This design was run with a modified .lib file in place of the original IHP SG13G2 PDK's. Gate delays, capacitances and power were changed (see the excerpt below), so these are not the results of the original IHP SG13G2. The PDK's .lef, .gds and wire RC files are unchanged.

==> src/rtl/counter_ctrl.sv <==
// counter_ctrl: start/hold/abort controlled up-counter with a clock prescaler.
// Counts from 0 up to a terminal value latched at start, then pulses done for
// one cycle. Optional build macro COUNTER_CTRL_AUTORELOAD_EN adds a reload_en
// input that lets DONE restart the sequence directly instead of going idle.
module counter_ctrl #(
  parameter int WIDTH    = 4,
  parameter int PRESCALE = 1
) (
  input  logic             clk,
  input  logic             rst,
  input  logic             start,
  input  logic             hold,
  input  logic             abort,
  input  logic [WIDTH-1:0] load_val,
`ifdef COUNTER_CTRL_AUTORELOAD_EN
  input  logic             reload_en,
`endif
  output logic [WIDTH-1:0] count,
  output logic             busy,
  output logic             done,
  output logic [1:0]       state
);

  // Prescaler only needs to hold 0..PRESCALE-1; keep at least one bit.
  localparam int PW = (PRESCALE > 1) ? $clog2(PRESCALE) : 1;
  localparam logic [PW-1:0] PRE_LAST = PW'(PRESCALE - 1);

  typedef enum logic [1:0] {
    IDLE = 2'b00,
    RUN  = 2'b01,
    HOLD = 2'b10,
    DONE = 2'b11
  } state_t;

  state_t           state_q, state_d;
  logic [WIDTH-1:0] count_q, count_d;
  logic [WIDTH-1:0] term_q, term_d;
  logic [PW-1:0]    pre_q, pre_d;
  logic             tick;
  logic             reload;
  logic             load_req;
  logic [WIDTH-1:0] count_inc;

  assign tick      = (pre_q == PRE_LAST);
  assign count_inc = count_q + WIDTH'(1);

`ifdef COUNTER_CTRL_AUTORELOAD_EN
  assign reload = reload_en;
`else
  assign reload = 1'b0;
`endif

  // A new sequence is armed either by start in IDLE or by auto-reload in DONE.
  assign load_req = ((state_q == IDLE) && start) || ((state_q == DONE) && reload);

  // Next-state and next-datapath logic; HOLD with hold released behaves as a
  // RUN cycle so the frozen prescaler resumes advancing immediately.
  always_comb begin
    state_d = state_q;
    count_d = count_q;
    term_d  = term_q;
    pre_d   = pre_q;
    if (load_req) begin
      term_d  = load_val;
      count_d = '0;
      pre_d   = '0;
      state_d = (load_val == '0) ? DONE : RUN;
    end else begin
      case (state_q)
        IDLE: state_d = IDLE;
        RUN, HOLD: begin
          if (abort) begin
            state_d = IDLE;
            count_d = '0;
            pre_d   = '0;
          end else if (hold) begin
            state_d = HOLD;
          end else begin
            state_d = RUN;
            if (tick) begin
              pre_d   = '0;
              count_d = count_inc;
              if (count_inc == term_q) begin
                state_d = DONE;
              end
            end else begin
              pre_d = pre_q + PW'(1);
            end
          end
        end
        DONE:    state_d = IDLE;
        default: state_d = IDLE;
      endcase
    end
  end

  // State and datapath registers with synchronous reset.
  always_ff @(posedge clk) begin
    if (rst) begin
      state_q <= IDLE;
      count_q <= '0;
      term_q  <= '0;
      pre_q   <= '0;
    end else begin
      state_q <= state_d;
      count_q <= count_d;
      term_q  <= term_d;
      pre_q   <= pre_d;
    end
  end

  assign count = count_q;
  assign state = state_q;
  assign busy  = (state_q == RUN) || (state_q == HOLD);
  assign done  = (state_q == DONE);

endmodule

==> config.mk <==
export PLATFORM = ihp-sg13g2
export DESIGN_NAME = counter_ctrl
export DESIGN_NICKNAME = d
export VERILOG_FILES = /design/src/rtl/counter_ctrl.sv
export SDC_FILE = /design/constraint.sdc
export NUM_CORES = 1
export LEC_CHECK = 0
export BUFFER_PORTS_ARGS = -buffer_cell sg13g2_buf_2
export CORE_AREA = 35 35 98 101
export DETAILED_ROUTE_END_ITERATION = 10
export DIE_AREA = 0 0 133 136
export LIB_FILES = /design/modified/sg13g2_stdcell_typ_1p20V_25C.lib
export SLEW_MARGIN = 0
export SYNTH_ARGS = -nofsm -noshare
export SYNTH_HDL_FRONTEND = slang
export SYNTH_SLANG_ARGS = --single-unit
==> constraint.sdc <==
create_clock -name clk -period 2.4 [get_ports clk]
set_clock_uncertainty 0.05 [all_clocks]
set_input_delay 0.12 -clock clk [delete_from_list [all_inputs] [get_ports clk]]
set_output_delay 0.12 -clock clk [all_outputs]
set_load 0.01 [all_outputs]
==> ihp-sg13g2_excerpts/config.mk <==
# From ihp-sg13g2/config.mk (excerpt)
# The design's config.mk overrides what is set with ?=.
export DONT_USE_CELLS += \
sg13g2_lgcp_1 \
sg13g2_sighold \
sg13g2_slgcp_1 \
sg13g2_dfrbp_2
export IO_PLACER_V ?= Metal2
export IO_PLACER_H ?= Metal3
export MIN_ROUTING_LAYER    ?= Metal2
export MAX_ROUTING_LAYER    ?= Metal5
==> ihp-sg13g2_excerpts/tech.lef <==
# From ihp-sg13g2/lef/sg13g2_tech.lef (excerpt)
LAYER Metal2
  TYPE ROUTING ;
  DIRECTION VERTICAL ;
  PITCH 0.48 ;
  WIDTH 0.20 ;
END Metal2
LAYER Metal3
  TYPE ROUTING ;
  DIRECTION HORIZONTAL ;
  PITCH 0.42 ;
  WIDTH 0.20 ;
END Metal3
LAYER Metal4
  TYPE ROUTING ;
  DIRECTION VERTICAL ;
  PITCH 0.48 ;
  WIDTH 0.20 ;
END Metal4
LAYER Metal5
  TYPE ROUTING ;
  DIRECTION HORIZONTAL ;
  PITCH 0.42 ;
  WIDTH 0.20 ;
END Metal5
# From ihp-sg13g2/lef/sg13g2_stdcell.lef (excerpt)
SITE CoreSite
  CLASS CORE ;
  SIZE 0.48 BY 3.78 ;
END CoreSite
==> ihp-sg13g2_excerpts/setRC.tcl <==
# From ihp-sg13g2/setRC.tcl (excerpt)
# kohm/um and pF/um, for estimates until the routed wires are extracted.
set_layer_rc -layer Metal2 -resistance 2.53519E-03 -capacitance 1.69121E-04
set_layer_rc -layer Metal3 -resistance 1.54329E-03 -capacitance 1.82832E-04
set_layer_rc -layer Metal4 -resistance 6.31424E-04 -capacitance 1.66454E-04
set_layer_rc -layer Metal5 -resistance 6.84051E-04 -capacitance 8.57431E-05
set_wire_rc -signal -resistance 2.07259E-03 -capacitance 1.73072E-04
set_wire_rc -clock -resistance 2.48603E-03 -capacitance 1.44812E-04
==> ihp-sg13g2_excerpts/modified/cells.lib <==
/* modified .lib (not the original values) */
/* Excerpt of the modified library that the flow read. Cells: for some kinds of gate, the type with
   the most total area after synthesis of run 1. It also covers part of the worst setup path after
   layout of run 1. Delay tables are given for some arcs of that path, cut to the rows and columns
   near its slews and loads. Of an arc's conditions, only those that set its delay on the path are
   kept. The other tables are samples, cut to their first index points. Other cells, attributes and
   tables are omitted. */
/* /design/modified/sg13g2_stdcell_typ_1p20V_25C.lib (modified) */
library (sg13g2_stdcell_typ_1p20V_25C) {
  delay_model : table_lookup;
  capacitive_load_unit (1,pf);
  leakage_power_unit : "1pW";
  time_unit : "1ns";
  voltage_unit : "1V";
  nom_voltage : 1.2;
  power_lut_template (POWER_7x7ds1) {
    variable_1 : input_transition_time;
    variable_2 : total_output_net_capacitance;
  }
  lu_table_template (TIMING_DELAY_7x7ds1) {
    variable_1 : input_net_transition;
    variable_2 : total_output_net_capacitance;
  }
  power_lut_template (passive_POWER_7x1ds1) {
    variable_1 : input_transition_time;
  }
  cell (sg13g2_a22oi_1) {
    area : 10.8486;
    cell_leakage_power : 122.201;
    pin (Y) {
      direction : "output";
      function : "!((A1*A2)+(B1*B2))";
      max_capacitance : 0.3;
      timing () {
        related_pin : "A1";
        timing_sense : negative_unate;
        timing_type : combinational;
        when : "(A2 * B1)";
        cell_fall (TIMING_DELAY_7x7ds1) {
          index_1 ("0.0966, 0.174, 0.3294");
          index_2 ("0.001, 0.0234");
          values ( \
            "0.102716, 0.245307", \
            "0.13023, 0.295811", \
            "0.168971, 0.376403" \
          );
        }
      }
    }
    pin (A1) {
      direction : "input";
      capacitance : 0.00350708;
    }
    pin (A2) {
      direction : "input";
      capacitance : 0.00349813;
    }
    pin (B1) {
      direction : "input";
      capacitance : 0.00343279;
    }
    pin (B2) {
      direction : "input";
      capacitance : 0.00340739;
    }
  }
  cell (sg13g2_and3_1) {
    area : 12.7008;
    cell_leakage_power : 165.728;
    pin (X) {
      direction : "output";
      function : "(A*B*C)";
      max_capacitance : 0.3;
      timing () {
        related_pin : "A";
        timing_sense : positive_unate;
        timing_type : combinational;
        cell_rise (TIMING_DELAY_7x7ds1) {
          index_1 ("0.0186, 0.0966");
          index_2 ("0.001, 0.0234");
          values ( \
            "0.0800114, 0.147302", \
            "0.108313, 0.176058" \
          );
        }
      }
    }
    pin (A) {
      direction : "input";
      capacitance : 0.00322036;
    }
    pin (B) {
      direction : "input";
      capacitance : 0.0031933;
    }
    pin (C) {
      direction : "input";
      capacitance : 0.00320355;
    }
  }
  cell (sg13g2_buf_1) {
    area : 7.2576;
    cell_leakage_power : 97.079;
    pin (X) {
      direction : "output";
      function : "A";
      max_capacitance : 0.3;
      timing () {
        related_pin : "A";
        timing_sense : positive_unate;
        timing_type : combinational;
        cell_rise (TIMING_DELAY_7x7ds1) {
          index_1 ("0.0186, 0.0966, 0.174");
          index_2 ("0.001, 0.0234, 0.039");
          values ( \
            "0.052683, 0.122234, 0.168424", \
            "0.0879528, 0.158182, 0.204448", \
            "0.110015, 0.181026, 0.227204" \
          );
        }
      }
    }
    pin (A) {
      direction : "input";
      capacitance : 0.00230866;
    }
  }
  cell (sg13g2_dfrbpq_1) {
    area : 48.9888;
    cell_leakage_power : 898.508;
    pin (Q) {
      direction : "output";
      function : "IQ";
      max_capacitance : 0.3;
      timing () {
        related_pin : "CLK";
        timing_sense : non_unate;
        timing_type : rising_edge;
        cell_fall (TIMING_DELAY_7x7ds1) {
          index_1 ("0.0186, 0.0966, 0.174");
          index_2 ("0.001, 0.0234, 0.039");
          values ( \
            "0.194399, 0.263489, 0.307101", \
            "0.241786, 0.311035, 0.35482", \
            "0.273643, 0.342855, 0.386592" \
          );
        }
      }
    }
    pin (CLK) {
      direction : "input";
      capacitance : 0.00293586;
      internal_power () {
        rise_power (passive_POWER_7x1ds1) {
          index_1 ("0.0186, 0.0966, 0.174");
          values ( \
            "0.0107154, 0.0103407, 0.0103663" \
          );
        }
      }
    }
    pin (D) {
      direction : "input";
      capacitance : 0.0015048;
    }
    pin (RESET_B) {
      direction : "input";
      capacitance : 0.00539186;
    }
    ff (IQ,IQN) {
      clear : "RESET_B'";
      clocked_on : "CLK";
      next_state : "D";
    }
  }
  cell (sg13g2_inv_1) {
    area : 5.4432;
    cell_leakage_power : 66.1534;
    pin (Y) {
      direction : "output";
      function : "!(A)";
      max_capacitance : 0.3;
      timing () {
        related_pin : "A";
        timing_sense : negative_unate;
        timing_type : combinational;
        cell_rise (TIMING_DELAY_7x7ds1) {
          index_1 ("0.0186, 0.0966");
          index_2 ("0.001, 0.0234");
          values ( \
            "0.0185082, 0.0764072", \
            "0.0358501, 0.114641" \
          );
        }
      }
    }
    pin (A) {
      direction : "input";
      capacitance : 0.0028101;
    }
  }
  cell (sg13g2_mux2_1) {
    area : 18.144;
    cell_leakage_power : 408.923;
    pin (X) {
      direction : "output";
      function : "(!S*A0)+(S*A1)";
      max_capacitance : 0.3;
      timing () {
        related_pin : "A0";
        timing_sense : positive_unate;
        timing_type : combinational;
        cell_rise (TIMING_DELAY_7x7ds1) {
          index_1 ("0.0186, 0.0966");
          index_2 ("0.001, 0.0234, 0.039");
          values ( \
            "0.0917597, 0.173782, 0.225339", \
            "0.133007, 0.215416, 0.267085" \
          );
        }
      }
      internal_power () {
        related_pin : "S";
        rise_power (POWER_7x7ds1) {
          index_1 ("0.0186, 0.0966, 0.174");
          index_2 ("0.001, 0.0234, 0.039");
          values ( \
            "0.00998445, 0.0104031, 0.0104334", \
            "0.00988397, 0.0102814, 0.0103456", \
            "0.00984965, 0.0101692, 0.010237" \
          );
        }
      }
    }
    pin (A0) {
      direction : "input";
      capacitance : 0.00314202;
    }
    pin (A1) {
      direction : "input";
      capacitance : 0.00325961;
    }
    pin (S) {
      direction : "input";
      capacitance : 0.00570685;
    }
  }
  cell (sg13g2_nand2_1) {
    area : 7.2576;
    cell_leakage_power : 133.243;
    pin (Y) {
      direction : "output";
      function : "!(A*B)";
      max_capacitance : 0.3;
      timing () {
        related_pin : "A";
        timing_sense : negative_unate;
        timing_type : combinational;
        cell_rise (TIMING_DELAY_7x7ds1) {
          index_1 ("0.0186, 0.0966");
          index_2 ("0.001, 0.0234, 0.039");
          values ( \
            "0.020219, 0.0773057, 0.115785", \
            "0.038898, 0.115267, 0.155119" \
          );
        }
      }
    }
    pin (A) {
      direction : "input";
      capacitance : 0.00378057;
    }
    pin (B) {
      direction : "input";
      capacitance : 0.00390134;
    }
  }
  cell (sg13g2_nor2_1) {
    area : 7.2576;
    pin (Y) {
      direction : "output";
      function : "!(A+B)";
      max_capacitance : 0.3;
      timing () {
        related_pin : "B";
        timing_sense : negative_unate;
        timing_type : combinational;
        cell_rise (TIMING_DELAY_7x7ds1) {
          index_1 ("0.0186, 0.0966, 0.174, 0.3294");
          index_2 ("0.001, 0.0234");
          values ( \
            "0.0517478, 0.245111", \
            "0.0851447, 0.296654", \
            "0.103184, 0.345216", \
            "0.127803, 0.430504" \
          );
        }
      }
    }
    pin (A) {
      direction : "input";
      capacitance : 0.00325353;
    }
    pin (B) {
      direction : "input";
      capacitance : 0.00312339;
    }
  }
  cell (sg13g2_nor2b_1) {
    area : 9.072;
    cell_leakage_power : 218.833;
    pin (Y) {
      direction : "output";
      function : "!(A+!B_N)";
      max_capacitance : 0.3;
    }
    pin (A) {
      direction : "input";
      capacitance : 0.00312812;
    }
    pin (B_N) {
      direction : "input";
      capacitance : 0.00242455;
    }
  }
  cell (sg13g2_nor3_2) {
    area : 16.3296;
    pin (Y) {
      direction : "output";
      function : "!(A+B+C)";
      max_capacitance : 0.6;
      timing () {
        related_pin : "C";
        timing_sense : negative_unate;
        timing_type : combinational;
        cell_rise (TIMING_DELAY_7x7ds1) {
          index_1 ("0.0966, 0.174, 0.3294, 0.6408");
          index_2 ("0.001, 0.0468");
          values ( \
            "0.10151, 0.412945", \
            "0.122335, 0.457634", \
            "0.150946, 0.5443", \
            "0.192294, 0.686066" \
          );
        }
      }
    }
    pin (A) {
      direction : "input";
      capacitance : 0.00616287;
    }
    pin (B) {
      direction : "input";
      capacitance : 0.00615443;
    }
    pin (C) {
      direction : "input";
      capacitance : 0.00596188;
    }
  }
  cell (sg13g2_o21ai_1) {
    area : 9.072;
    cell_leakage_power : 219.087;
    pin (Y) {
      direction : "output";
      function : "!((A1+A2)*B1)";
      max_capacitance : 0.3;
      timing () {
        related_pin : "A1";
        timing_sense : negative_unate;
        timing_type : combinational;
        cell_rise (TIMING_DELAY_7x7ds1) {
          index_1 ("0.0186, 0.0966");
          index_2 ("0.001, 0.0234");
          values ( \
            "0.082215, 0.275061", \
            "0.117278, 0.314919" \
          );
        }
      }
    }
    pin (A1) {
      direction : "input";
      capacitance : 0.00411329;
    }
    pin (A2) {
      direction : "input";
      capacitance : 0.00407553;
    }
    pin (B1) {
      direction : "input";
      capacitance : 0.00391575;
    }
  }
  cell (sg13g2_or2_1) {
    area : 9.072;
    cell_leakage_power : 174.64;
    pin (X) {
      direction : "output";
      function : "(A+B)";
      max_capacitance : 0.3;
      timing () {
        related_pin : "A";
        timing_sense : positive_unate;
        timing_type : combinational;
        cell_rise (TIMING_DELAY_7x7ds1) {
          index_1 ("0.0186, 0.0966, 0.174");
          index_2 ("0.001, 0.0234");
          values ( \
            "0.0484754, 0.105213", \
            "0.0804361, 0.137624", \
            "0.101047, 0.158983" \
          );
        }
      }
    }
    pin (A) {
      direction : "input";
      capacitance : 0.00325875;
    }
    pin (B) {
      direction : "input";
      capacitance : 0.0030322;
    }
  }
  cell (sg13g2_tiehi) {
    area : 7.2576;
    cell_leakage_power : 95.2284;
    pin (L_HI) {
      direction : "output";
      function : "1";
    }
  }
  cell (sg13g2_xnor2_1) {
    area : 14.5152;
    cell_leakage_power : 266.831;
    pin (Y) {
      direction : "output";
      function : "!(A^B)";
      max_capacitance : 0.3;
      timing () {
        related_pin : "A";
        timing_sense : positive_unate;
        timing_type : combinational;
        when : "B";
        cell_fall (TIMING_DELAY_7x7ds1) {
          index_1 ("0.0186, 0.0966");
          index_2 ("0.0234, 0.039");
          values ( \
            "0.220015, 0.304217", \
            "0.266839, 0.351237" \
          );
        }
      }
      internal_power () {
        related_pin : "B";
        rise_power (POWER_7x7ds1) {
          index_1 ("0.0186, 0.0966, 0.174");
          index_2 ("0.001, 0.0234");
          values ( \
            "0.00875013, 0.00871376", \
            "0.00837922, 0.00855263", \
            "0.00838536, 0.00856797" \
          );
        }
      }
    }
    pin (A) {
      direction : "input";
      capacitance : 0.00584666;
    }
    pin (B) {
      direction : "input";
      capacitance : 0.00529184;
    }
  }
}
Results with the modified .lib:
## Word level (Yosys, flattened, before mapping)

Index checks and enable logic that the tools add are counted.

- Flip-flop bits (word level): 11
- Word-level logic and storage cells: 34
- Input port bits: 9
- Output and inout port bits: 8

- Muxes and demuxes: 13
- Reduce and logical (&&, ||, !) cells: 9
- Add/subtract/negate cells: 2
- Equality and inequality tests: 6

Operators by type and width:

| operator | count |
|---|---|
| 2-to-1 mux 2 bit | 6 |
| 2-to-1 mux 4 bit | 3 |
| OR reduction 2 bit | 3 |
| adder 4 x 1 -> 4 bit (second input constant) | 1 |
| equality test 2 bit (second input constant) | 2 |
| equality test 4 bit | 1 |
| zero test 4 bit | 1 |
| case mux 2 bit (2 select lines) | 1 |
| 2-to-1 mux 1 bit | 3 |
| AND reduction 3 bit | 1 |
| equality test 2 x 1 -> 1 bit (second input constant) | 1 |
| zero test 2 bit | 1 |
| != test 2 x 1 -> 1 bit (second input constant) | 1 |
| != test 2 bit (second input constant) | 1 |
| AND reduction 2 bit | 1 |
| adder 1 bit (second input constant) | 1 |
| logical AND 1 bit | 1 |
| logical OR 1 bit | 1 |

## Logic depth before layout (Yosys ltp)

Gate-level depths: netlist of run 1.

- Word-level depth: 8
- Mapped depth: 5
- Depth with buffers taken out: 5

## Worst setup path before layout of run 1

OpenSTA, ideal clock, no wires.

- Kind: register to register
- Start point: reg state_q[1] (netlist: state[1])
- End point: reg count_q[1] (netlist: count[1])
- Path slack: 1.174 ns
- Stages on the path, launching flop included: 5
- Clock period less this slack: 1.226 ns
- Arrival time: 1.008 ns
- Path buffers: 0
- Setup time: 0.167 ns
- Data required time: 2.183 ns
- Path through: dfrbpq_1 > xnor2_1 > nor3_2 > a22oi_1 > nor2_1

- Cells in the longest elaborated chain, start to end: 3
- Elaborated cells on any way between the ends: 7
- Classes of those cells: 2 x eq/ne; 5 x reduce/logical

Ends and longest elaborated chain:

| element | RTL line | RTL |
|---|---|---|
| start, declared | 35 | `state_t state_q, state_d;` |
| start signal, assigned | 105 | `state_q <= state_d;` |
| equality test 2 x 1 -> 1 bit, or another cell as far along | 69 | `case (state_q)` |
| OR reduction 2 bit / logical AND 1 bit (equally long branches) | 69, 54 |  |
| AND reduction 3 bit (no source line) / OR reduction 2 bit (equally long branches) | -- |  |
| end signal, assigned | 106 | `count_q <= count_d;` |
| end, declared | 36 | `logic [WIDTH-1:0] count_q, count_d;` |

Parallel ways exist; a longest one is shown, timed or not.
A chain may end at the register's enable or synchronous reset.

## Worst setup path in the final report of run 1

Ends and elaborated chain as after synthesis.

## Cells and area after synthesis of run 1, for the excerpt's cell types

Cells by type:

| library cell | count | area (sq um) |
|---|---|---|
| dfrbpq_1 | 10 | 489.9 |
| mux2_1 | 4 | 72.6 |
| xnor2_1 | 5 | 72.6 |
| nor2b_1 | 6 | 54.4 |
| nor2_1 | 6 | 43.5 |
| nor3_2 | 2 | 32.7 |
| a22oi_1 | 3 | 32.5 |
| inv_1 | 5 | 27.2 |
| o21ai_1 | 3 | 27.2 |
| or2_1 | 3 | 27.2 |
| and3_1 | 2 | 25.4 |
| nand2_1 | 3 | 21.8 |
| buf_1 | 1 | 7.3 |
| tiehi | 1 | 7.3 |
| other types (8) | 13 | 130.6 |
| all cells | 67 | 1072.2 |

## Worst setup path after layout of run 1, arc by arc

With extracted wires. A load is pins plus wire; the timer also models wire resistance, so a delay can differ from the table's value at that load.

- Kind: register to register
- Launch clock arrival: 0.1717 ns

Arcs:

| library cell | timing arc | edges | wire delay to the input (ns) | input transition (ns) | fanout | output load (pF) | arc delay (ns) |
|---|---|---|---|---|---|---|---|
| dfrbpq_1 | CLK->Q | rise->fall | 0.0000 | 0.0638 | 4 | 0.0211 | 0.2837 |
| xnor2_1 | A->Y | fall->fall | 0.0002 | 0.0910 | 5 | 0.0289 | 0.2931 |
| nor3_2 | C->Y | fall->rise | 0.0005 | 0.2412 | 5 | 0.0251 | 0.3244 |
| a22oi_1 | A1->Y | rise->fall | 0.0001 | 0.3138 | 1 | 0.0040 | 0.1920 |
| nor2_1 | B->Y | fall->rise | 0.0000 | 0.1327 | 1 | 0.0031 | 0.1149 |

- Arrival time: 1.3806 ns
- Data required time: 2.3518 ns
- Path slack: 0.9711 ns

Results with the modified .lib:
==> results.yml, run 1 <==
logic_synthesis:
  synthFlopType: "dfrbpq_1"
  synth_top_area_share_pct: 45.7
  avgSynthCellArea_um2: 16.0
  synth_area_leaders: "dfrbpq_1, mux2_1, xnor2_1, nor2b_1, nor2_1"
  yosys.area.top_type: "dfrbpq_1"
  synth_cell_type_count: 22
  syn-cell-area_mm2: 0.00107
  synthMostInstantiatedCell: "dfrbpq_1"
  ys_ff_latch: 10
  yosysSeqAreaShare_pct: 45.7
  synthCells: 67
  synth_commonest_cells: "dfrbpq_1, nor2_1, nor2b_1, inv_1, xnor2_1"
  ys_warn_count: 1
sta:
  finalSetupViolations: 0
  grt_setup_unrepaired: "false"
  worst_pin_slew_ns: 0.436
  fanout_violations: 0
  fin_setup_tns_ns: 0
  fmax_mhz: 700
  min_period_ns: 1.43
  drv_slew: 0
  hold_violations: 0
  finalCritPeriodShare_pct: 59.5
  relSlewSlack_pct: 82.6
clocking:
  htree_levels: 1
  postCtsHoldBufs: 0
  cts_root_buf: "buf_2"
  cts.repair.resized: 0
  clk_pin_slew_ns: 0.06
  cts_tree: "done"
  cts_setup_buffers: 0
  clock-sinks: 10
  cts_buffers: 3
  clk_latency_ns: 0.17
  clock_path_buffers: 2
power_and_ir_drop:
  leakage_nw: 254
  vdd_drop_max_v: 0.00120
  power.density_mw_per_mm2: 250
worst_hold_path:
  hp-class: "in2reg"
  worstHoldStart: "rst"
global_routing:
  grt_pass1_vias: 536
  antenna_found_initial: 0
  gr-usage-all-layers_pct: 1.80
  grt_pass1_wl_um: 3590
  grt_overflow: 0
  grt_max_degree: 9
floorplan:
  io_pins: 17
  initial_core_util_pct: 28.2
  fp-row-count: 16
  die_h_um: 136
  die_w_um: 133
  tap_cells: 0
  core-area_mm2: 0.00380
  die-area_mm2: 0.0181
critical_path:
  reg2reg_from: "state[1]"
  crit_buf_inv: 0
  cp_max_fo: 5
  worst_path_max_delay_cell: "nor3_2"
  worstPathCellList: "xnor2_1, nor3_2, a22oi_1, nor2_1"
  cp-start-kind: "register"
  worstSetupPathType: "reg2reg"
  cp-startpoint: "state[1]"
  worstPathRequired_ns: 2.35
  cp-end-kind: "register"
  slowest_delay_ns: 0.32
  crit_arrival_ns: 1.38
  cpLargestDelayFamily: "simple AND/OR/NAND/NOR gates"
detailed_routing:
  routed_wl_um: 2350
  drc: 0
  antenna_left: 0
  drt_first_pass_iters: 4
  via_per_inst: 5.42
  wl_per_cell_um: 24.8
  num_vias: 515
  drtIter0Drc: 21
placed_design:
  dp_cells: 92
  port_buffers: 16
  post-dp-hpwl_um: 2000
  place.gp.congestion: 0.489
run:
  cap_viol_max_count: 0
cells_and_area:
  fin_cells: 95
  drive_gt1_share_pct: 22.1
  final_nets: 106
  area_growth_pct: 22.2
  antennaDiodeCount: 0
  fillCellCount: 266
outcome:
  status: "completed"
## flip-flops by register name, indices dropped and copies added (netlist names)
register	cells
count	4
term_q	4
state	2
## stage by stage
stage                     hold WS [ns]  util (%)  power (mW)  instance area (µm²)  worst slack (ns)
final                            0.111      34.4       0.328                 1310             0.971
after global routing             0.114      34.4       0.340                 1310             0.848
after CTS                        0.113      34.4       0.331                 1310             0.978
after detailed placement         0.308      33.7       0.275                 1280              1.02
after global placement           0.299      33.7       0.273                 1280              1.06
after floorplan                  0.142         -       0.259                 1140              1.17
## power by group
part	total, mW	internal (mW)	switching [mW]
clock network	0.0572	0.0226	0.0343
registers	0.229	0.225	0.00448
logic	0.0409	0.0200	0.0208
## cells in the final DEF, fill, tap and decap left out, drive strengths merged
master  instances
buf            20
dfrbpq         10
tiehi          10
nor2            6
nor2b           6
xnor2           5
inv             5
mux2            4
nor3            4
nor4            3
nand2           3
or2             3
a22oi           3
o21ai           3
a21oi           3
and3            2
and2            1
a221oi          1
nand3           1
nand4           1
nand2b          1
## cell type report
| type | instances | area [µm²] | share of cell area (%) |
|---|---|---|---|
| Tie cell | 10 | 72.6 | 5.54 |
| Timing Repair Buffer | 17 | 152 | 11.6 |
| Multi-Input combinational cell | 50 | 541 | 41.3 |
| Inverter | 5 | 27.2 | 2.08 |
| Sequential cell | 10 | 490 | 37.4 |
| Clock buffer | 3 | 27.2 | 2.08 |
## metal layers
metal	routed length (µm)	share of wire (%)	GRT usage, %	vias up
Metal5	0	0	0	-
Metal4	21	0.89	0	0
Metal3	1190	50	3.22	8
Metal2	1140	49	4.08	221
Metal1	-	-	-	286
## final timing paths
kind	to	slack, ns	depth (start not counted)
max reg2reg	count[1]	0.97	4
max	count[1]	0.97	4
min	term_q[3]	0.11	2
min reg2reg	count[2]	0.47	2
## cell families (layout without fill, tap and decap cells)
logic type	Yosys count	count (layout)	synth area share, %
buffers and inverters	6	25	3.22
other	1	10	0.677
AND/OR/NAND/NOR	31	31	27.4
XOR/XNOR	5	5	6.77
flip-flops	10	10	45.7
AO/OA/AOI/OAI	10	10	9.47
multiplexers	4	4	6.77
Power figures use the tool's default switching activity.
==> inputs of run 2 (changes only) <==
==> constraint.sdc (replaced) <==
create_clock -name clk -period 1.3 [get_ports clk]
set_clock_uncertainty 0.05 [all_clocks]
set_input_delay 0.065 -clock clk [delete_from_list [all_inputs] [get_ports clk]]
set_output_delay 0.065 -clock clk [all_outputs]
set_load 0.01 [all_outputs]
Results with the modified .lib:
==> run 2 against run 1 <==
  * Critical path depth is 2 higher
  * Sequential share of layout area down 1.9 points
  * Power increased by 88%
  * Clock power up 92%
  * Register-to-register slack lost 0.91 ns
  * Fmax up 15%
  * Wire length shrank 1.4%
  * Global-route usage is essentially flat
  * Flip-flop and latch count unchanged
  * Largest power group unchanged
  * Highest routed layer unchanged
==> results.yml, run 2 (synthesized netlist as in run 1, its figures left out) <==
placed_design:
  dp_cells: 96
  place.gp.congestion: 0.489
  port_buffers: 16
  pre_cts_ws_ns: 0.0280
  post-dp-hpwl_um: 1920
floorplan:
  initial_core_util_pct: 28.2
  die_h_um: 136
  tap_cells: 0
  die_w_um: 133
  core-area_mm2: 0.00380
  fp-row-count: 16
  io_pins: 17
  die-area_mm2: 0.0181
sta:
  relSlewSlack_pct: 89.7
  min_period_ns: 1.24
  hold_violations: 0
  finalCritPeriodShare_pct: 95.4
  fmax_mhz: 806
  fanout_violations: 0
  finalSetupViolations: 0
  worst_pin_slew_ns: 0.258
  layout_setup_ws_ns: 0.0595
  grt_setup_unrepaired: "true"
  drv_slew: 0
detailed_routing:
  wl_per_cell_um: 22.5
  num_vias: 532
  drc: 0
  drtIter0Drc: 10
  via_per_inst: 5.17
  antenna_left: 0
  routed_wl_um: 2320
  drt_first_pass_iters: 4
global_routing:
  use_metal2_pct: 3.27
  grt_overflow: 0
  antenna_found_initial: 0
  grt_use_metal4_pct: 0
  grt_pass1_vias: 558
  metal3_usage_pct: 3.79
  gr-usage-all-layers_pct: 1.79
  grt_max_degree: 9
  grt_pass1_wl_um: 3490
  grt_most_used_layer: "Metal3"
critical_path:
  worstPathRequired_ns: 1.26
  worstSetupPathType: "reg2reg"
  reg2reg_from: "state[0]"
  cp-start-kind: "register"
  crit_arrival_ns: 1.20
  r2r_end: "count[1]"
  cp-end-kind: "register"
  reg2regPathDepth: 6
  cp_max_fo: 4
  r2r_slack_ns: 0.06
cells_and_area:
  drive_gt1_share_pct: 28.2
  final_common_cell: "buf_2"
  final_nets: 114
  area_growth_pct: 30.3
  final_cell_mix: "buf_2, tiehi, dfrbpq_1"
  antennaDiodeCount: 0
  fin_cells: 103
  finish.utilization_pct: 36.7
clocking:
  postCtsHoldBufs: 0
  clock_path_buffers: 2
  cts_tree: "done"
  clock-sinks: 10
  cts_buffers: 3
  cts_root_buf: "buf_2"
  clk_pin_slew_ns: 0.07
  clk_latency_ns: 0.17
  htree_levels: 1
run:
  cap_viol_max_count: 0
outcome:
  status: "completed"
worst_hold_path:
  hp-class: "in2reg"
  worstHoldStart: "rst"
  hold_path_end: "term_q[2]"
  hold_depth: 2
power_and_ir_drop:
  vdd_drop_max_v: 0.00343
  leakage_nw: 249
  power.density_mw_per_mm2: 441
  total_power_mw: 0.616
-- run 2: cell count changes in the layout (fill, tap and decap cells not counted) --
cell / change
nor3_1: -1
buf_2: +3
buf_1: +5
dfrbpq_2: +3
nor4_1: -1
nor3_2: +1
dfrbpq_1: -3
nor4_2: +1
-- run 2: timing repair --
action                                  CTS  global route
pin swaps                                 1             3
endpoints found under the setup margin    2             6
resized for setup                         0             6
hold endpoints to repair                  0             0
setup buffers                             3             1
-- run 2: worst max-delay path, cell delays in order, from the launching register on --
cell and delay [ns]:
dfrbpq_2 0.28, xnor2_1 0.21, buf_2 0.16, inv_1 0.05, o21ai_1 0.07, a22oi_1 0.15, nor2_1 0.11
-- run 2: area by class of cell --
cell class	instances	area, µm²
Multi-Input combinational cell	50	559
Fill cell	254	2410
Tie cell	10	72.6
Clock buffer	3	27.2
Inverter	5	27.2
Timing Repair Buffer	25	216
Sequential cell	10	495
-- run 2: routing by layer --
layer,routed length [µm],vias to the layer above
Metal1,-,301
Metal5,0,-
Metal2,1010,229
Metal3,1300,2
Metal4,18,0
-- run 2: where the power goes --
group / switching [mW] / internal [mW] / total, mW
Sequential: 0.00798 / 0.416 / 0.424
Combinational: 0.0405 / 0.0418 / 0.0824
Clock: 0.0675 / 0.0419 / 0.110
-- run 2: worst max path at each step --
stage / startpoint / end / slack (ns)
after floorplan: state[1] / count[1] / 0.07
after global placement: state[1] / count[2] / 0.08
after detailed placement: state[1] / count[1] / 0.03
after CTS: state[1] / count[2] / 0.01
after global routing: state[0] / count[1] / -0.01
final: state[0] / count[1] / 0.06
-- run 2: metrics by stage --
stage / cell area [µm²] / TNS [ns] / hold WS [ns]
floorplan: 1140 / 0 / 0.0871
global placement: 1310 / 0 / 0.250
detailed placement: 1310 / 0 / 0.250
CTS: 1360 / 0 / 0.0518
global route: 1400 / -0.0124 / 0.0536
finish: 1400 / 0 / 0.0618
==> inputs of run 3 (changes only) <==
--- a/config.mk
+++ b/config.mk
@@ -10,6 +10,7 @@
 export DETAILED_ROUTE_END_ITERATION = 10
 export DIE_AREA = 0 0 133 136
 export LIB_FILES = /design/modified/sg13g2_stdcell_typ_1p20V_25C.lib
+export SKIP_CTS_REPAIR_TIMING = 1
 export SLEW_MARGIN = 0
 export SYNTH_ARGS = -nofsm -noshare
 export SYNTH_HDL_FRONTEND = slang
==> constraint.sdc (replaced) <==
create_clock -name clk -period 1.45 [get_ports clk]
set_clock_uncertainty 0.05 [all_clocks]
set_input_delay 0.0725 -clock clk [delete_from_list [all_inputs] [get_ports clk]]
set_output_delay 0.0725 -clock clk [all_outputs]
set_load 0.01 [all_outputs]
Results with the modified .lib:
==> run 3 against run 2 <==
  * Combinational power down 18%
  * Critical path type unchanged
  * Via count fell by 2.8%
  * Largest power group unchanged
  * Design area is 4.4% lower
==> results.yml, run 3 (synthesized netlist as in run 1, its figures left out) <==
outcome:
  status: "completed"
power_and_ir_drop:
  seq_power_share_pct: 70.2
  total_power_mw: 0.541
  power.density_mw_per_mm2: 405
  switchingPower_mw: 0.0963
  swShare_pct: 17.8
  vdd_drop_max_v: 0.00177
  p_comb_share_pct: 12.5
  leakage_nw: 254
  p_int_mw: 0.445
  power.share.clock_pct: 17.3
sta:
  finalCritPeriodShare_pct: 91.6
  relSlewSlack_pct: 87.9
  grt_setup_unrepaired: "false"
  drv_slew: 0
  finalSetupViolations: 0
  fanout_violations: 0
  min_period_ns: 1.33
  fmax_mhz: 753
  hold_violations: 0
  whs_ns: 0.0737
  fin_setup_tns_ns: 0
  worst_pin_slew_ns: 0.302
global_routing:
  grt_overflow: 0
  grt_pass1_vias: 509
  grt_max_degree: 9
  grt_pass1_wl_um: 3300
  grt_use_metal4_pct: 0
  antenna_found_initial: 0
  grt_most_used_layer: "Metal3"
  gr-usage-all-layers_pct: 1.72
  use_metal2_pct: 3.40
  metal3_usage_pct: 3.46
detailed_routing:
  via_per_inst: 5.28
  drt_first_pass_iters: 4
  antenna_left: 0
  wl_per_cell_um: 23.0
  num_vias: 517
  routed_wl_um: 2250
  drc: 0
  drtIter0Drc: 15
cells_and_area:
  design_area_mm2: 0.00134
  seq_area_um2: 492
  final_cell_mix: "buf_2, tiehi, dfrbpq_1, nor2_1, nor2b_1"
  final_nets: 109
  fillCellCount: 264
  area_growth_pct: 24.5
  drive_gt1_share_pct: 23.5
  antennaDiodeCount: 0
  multi_input_area_um2: 541
  final_common_cell: "buf_2"
clocking:
  clk_pin_slew_ns: 0.06
  cts_root_buf: "buf_2"
  cts_tree: "done"
  clock-sinks: 10
  htree_levels: 1
  clk_latency_ns: 0.17
  cts_buffers: 3
  clock_path_buffers: 2
floorplan:
  die_w_um: 133
  core-area_mm2: 0.00380
  die-area_mm2: 0.0181
  tap_cells: 0
  fp-row-count: 16
  die_h_um: 136
  io_pins: 17
  initial_core_util_pct: 28.2
placed_design:
  post-dp-hpwl_um: 1870
  port_buffers: 16
  post_dp_cell_area_mm2: 0.00129
  place.gp.congestion: 0.489
critical_path:
  worstPathRequired_ns: 1.41
  cp-startpoint: "state[1]"
  reg2regPathDepth: 5
  cp-end-kind: "register"
  cp-start-kind: "register"
  reg2reg_from: "state[1]"
  worstSetupPathType: "reg2reg"
  cp_max_fo: 5
  crit_arrival_ns: 1.29
worst_hold_path:
  hp-class: "in2reg"
  hold_depth: 2
  worstHoldStart: "rst"
run:
  cap_viol_max_count: 0
-- run 3: final cells by class --
cell class	count	share of cell area, %
Multi-Input combinational cell	50	40.5
Sequential cell	10	36.8
Timing Repair Buffer	20	13.2
Tie cell	10	5.43
Clock buffer	3	2.04
Inverter	5	2.04
-- run 3: metal layers --
| layer | wire (µm) | vias to the layer above |
|---|---|---|
| Metal5 | 0 | - |
| Metal4 | 18 | 0 |
| Metal3 | 1210 | 6 |
| Metal2 | 1020 | 220 |
| Metal1 | - | 291 |
-- run 3: path summary, 6_finish.rpt --
path	to	slack, ns
worst max register to register	count[2]	0.12
worst min-delay path	term_q[1]	0.07
worst max-delay path	count[2]	0.12
worst min register to register	count[2]	0.43
-- run 3: worst max-delay path, stage by stage, from the launching register on --
cell	delay (ns)
dfrbpq_1	0.28
xnor2_1	0.27
nor3_2	0.18
buf_2	0.15
nand4_1	0.11
a21oi_1	0.13
-- run 3: through the flow --
stage / worst slack (ns) / cells / utilization, %
6_report: 0.122 / 98 / 35.1
5_1_grt: 0.0232 / 98 / 35.1
4_1_cts: 0.0724 / 96 / 34.6
3_5_place_dp: 0.114 / 93 / 33.9
3_3_place_gp: 0.185 / 93 / 33.9
2_1_floorplan: 0.224 / 76 / -
-- run 3: power groups by stage --
stage	registers (mW)	clock network, mW	logic (mW)
3_3_place_gp	0.386	0	0.0663
3_5_place_dp	0.386	0	0.0670
6_report	0.380	0.0934	0.0676
4_1_cts	0.380	0.0979	0.0671
2_1_floorplan	0.385	0	0.0429
5_1_grt	0.380	0.108	0.0742
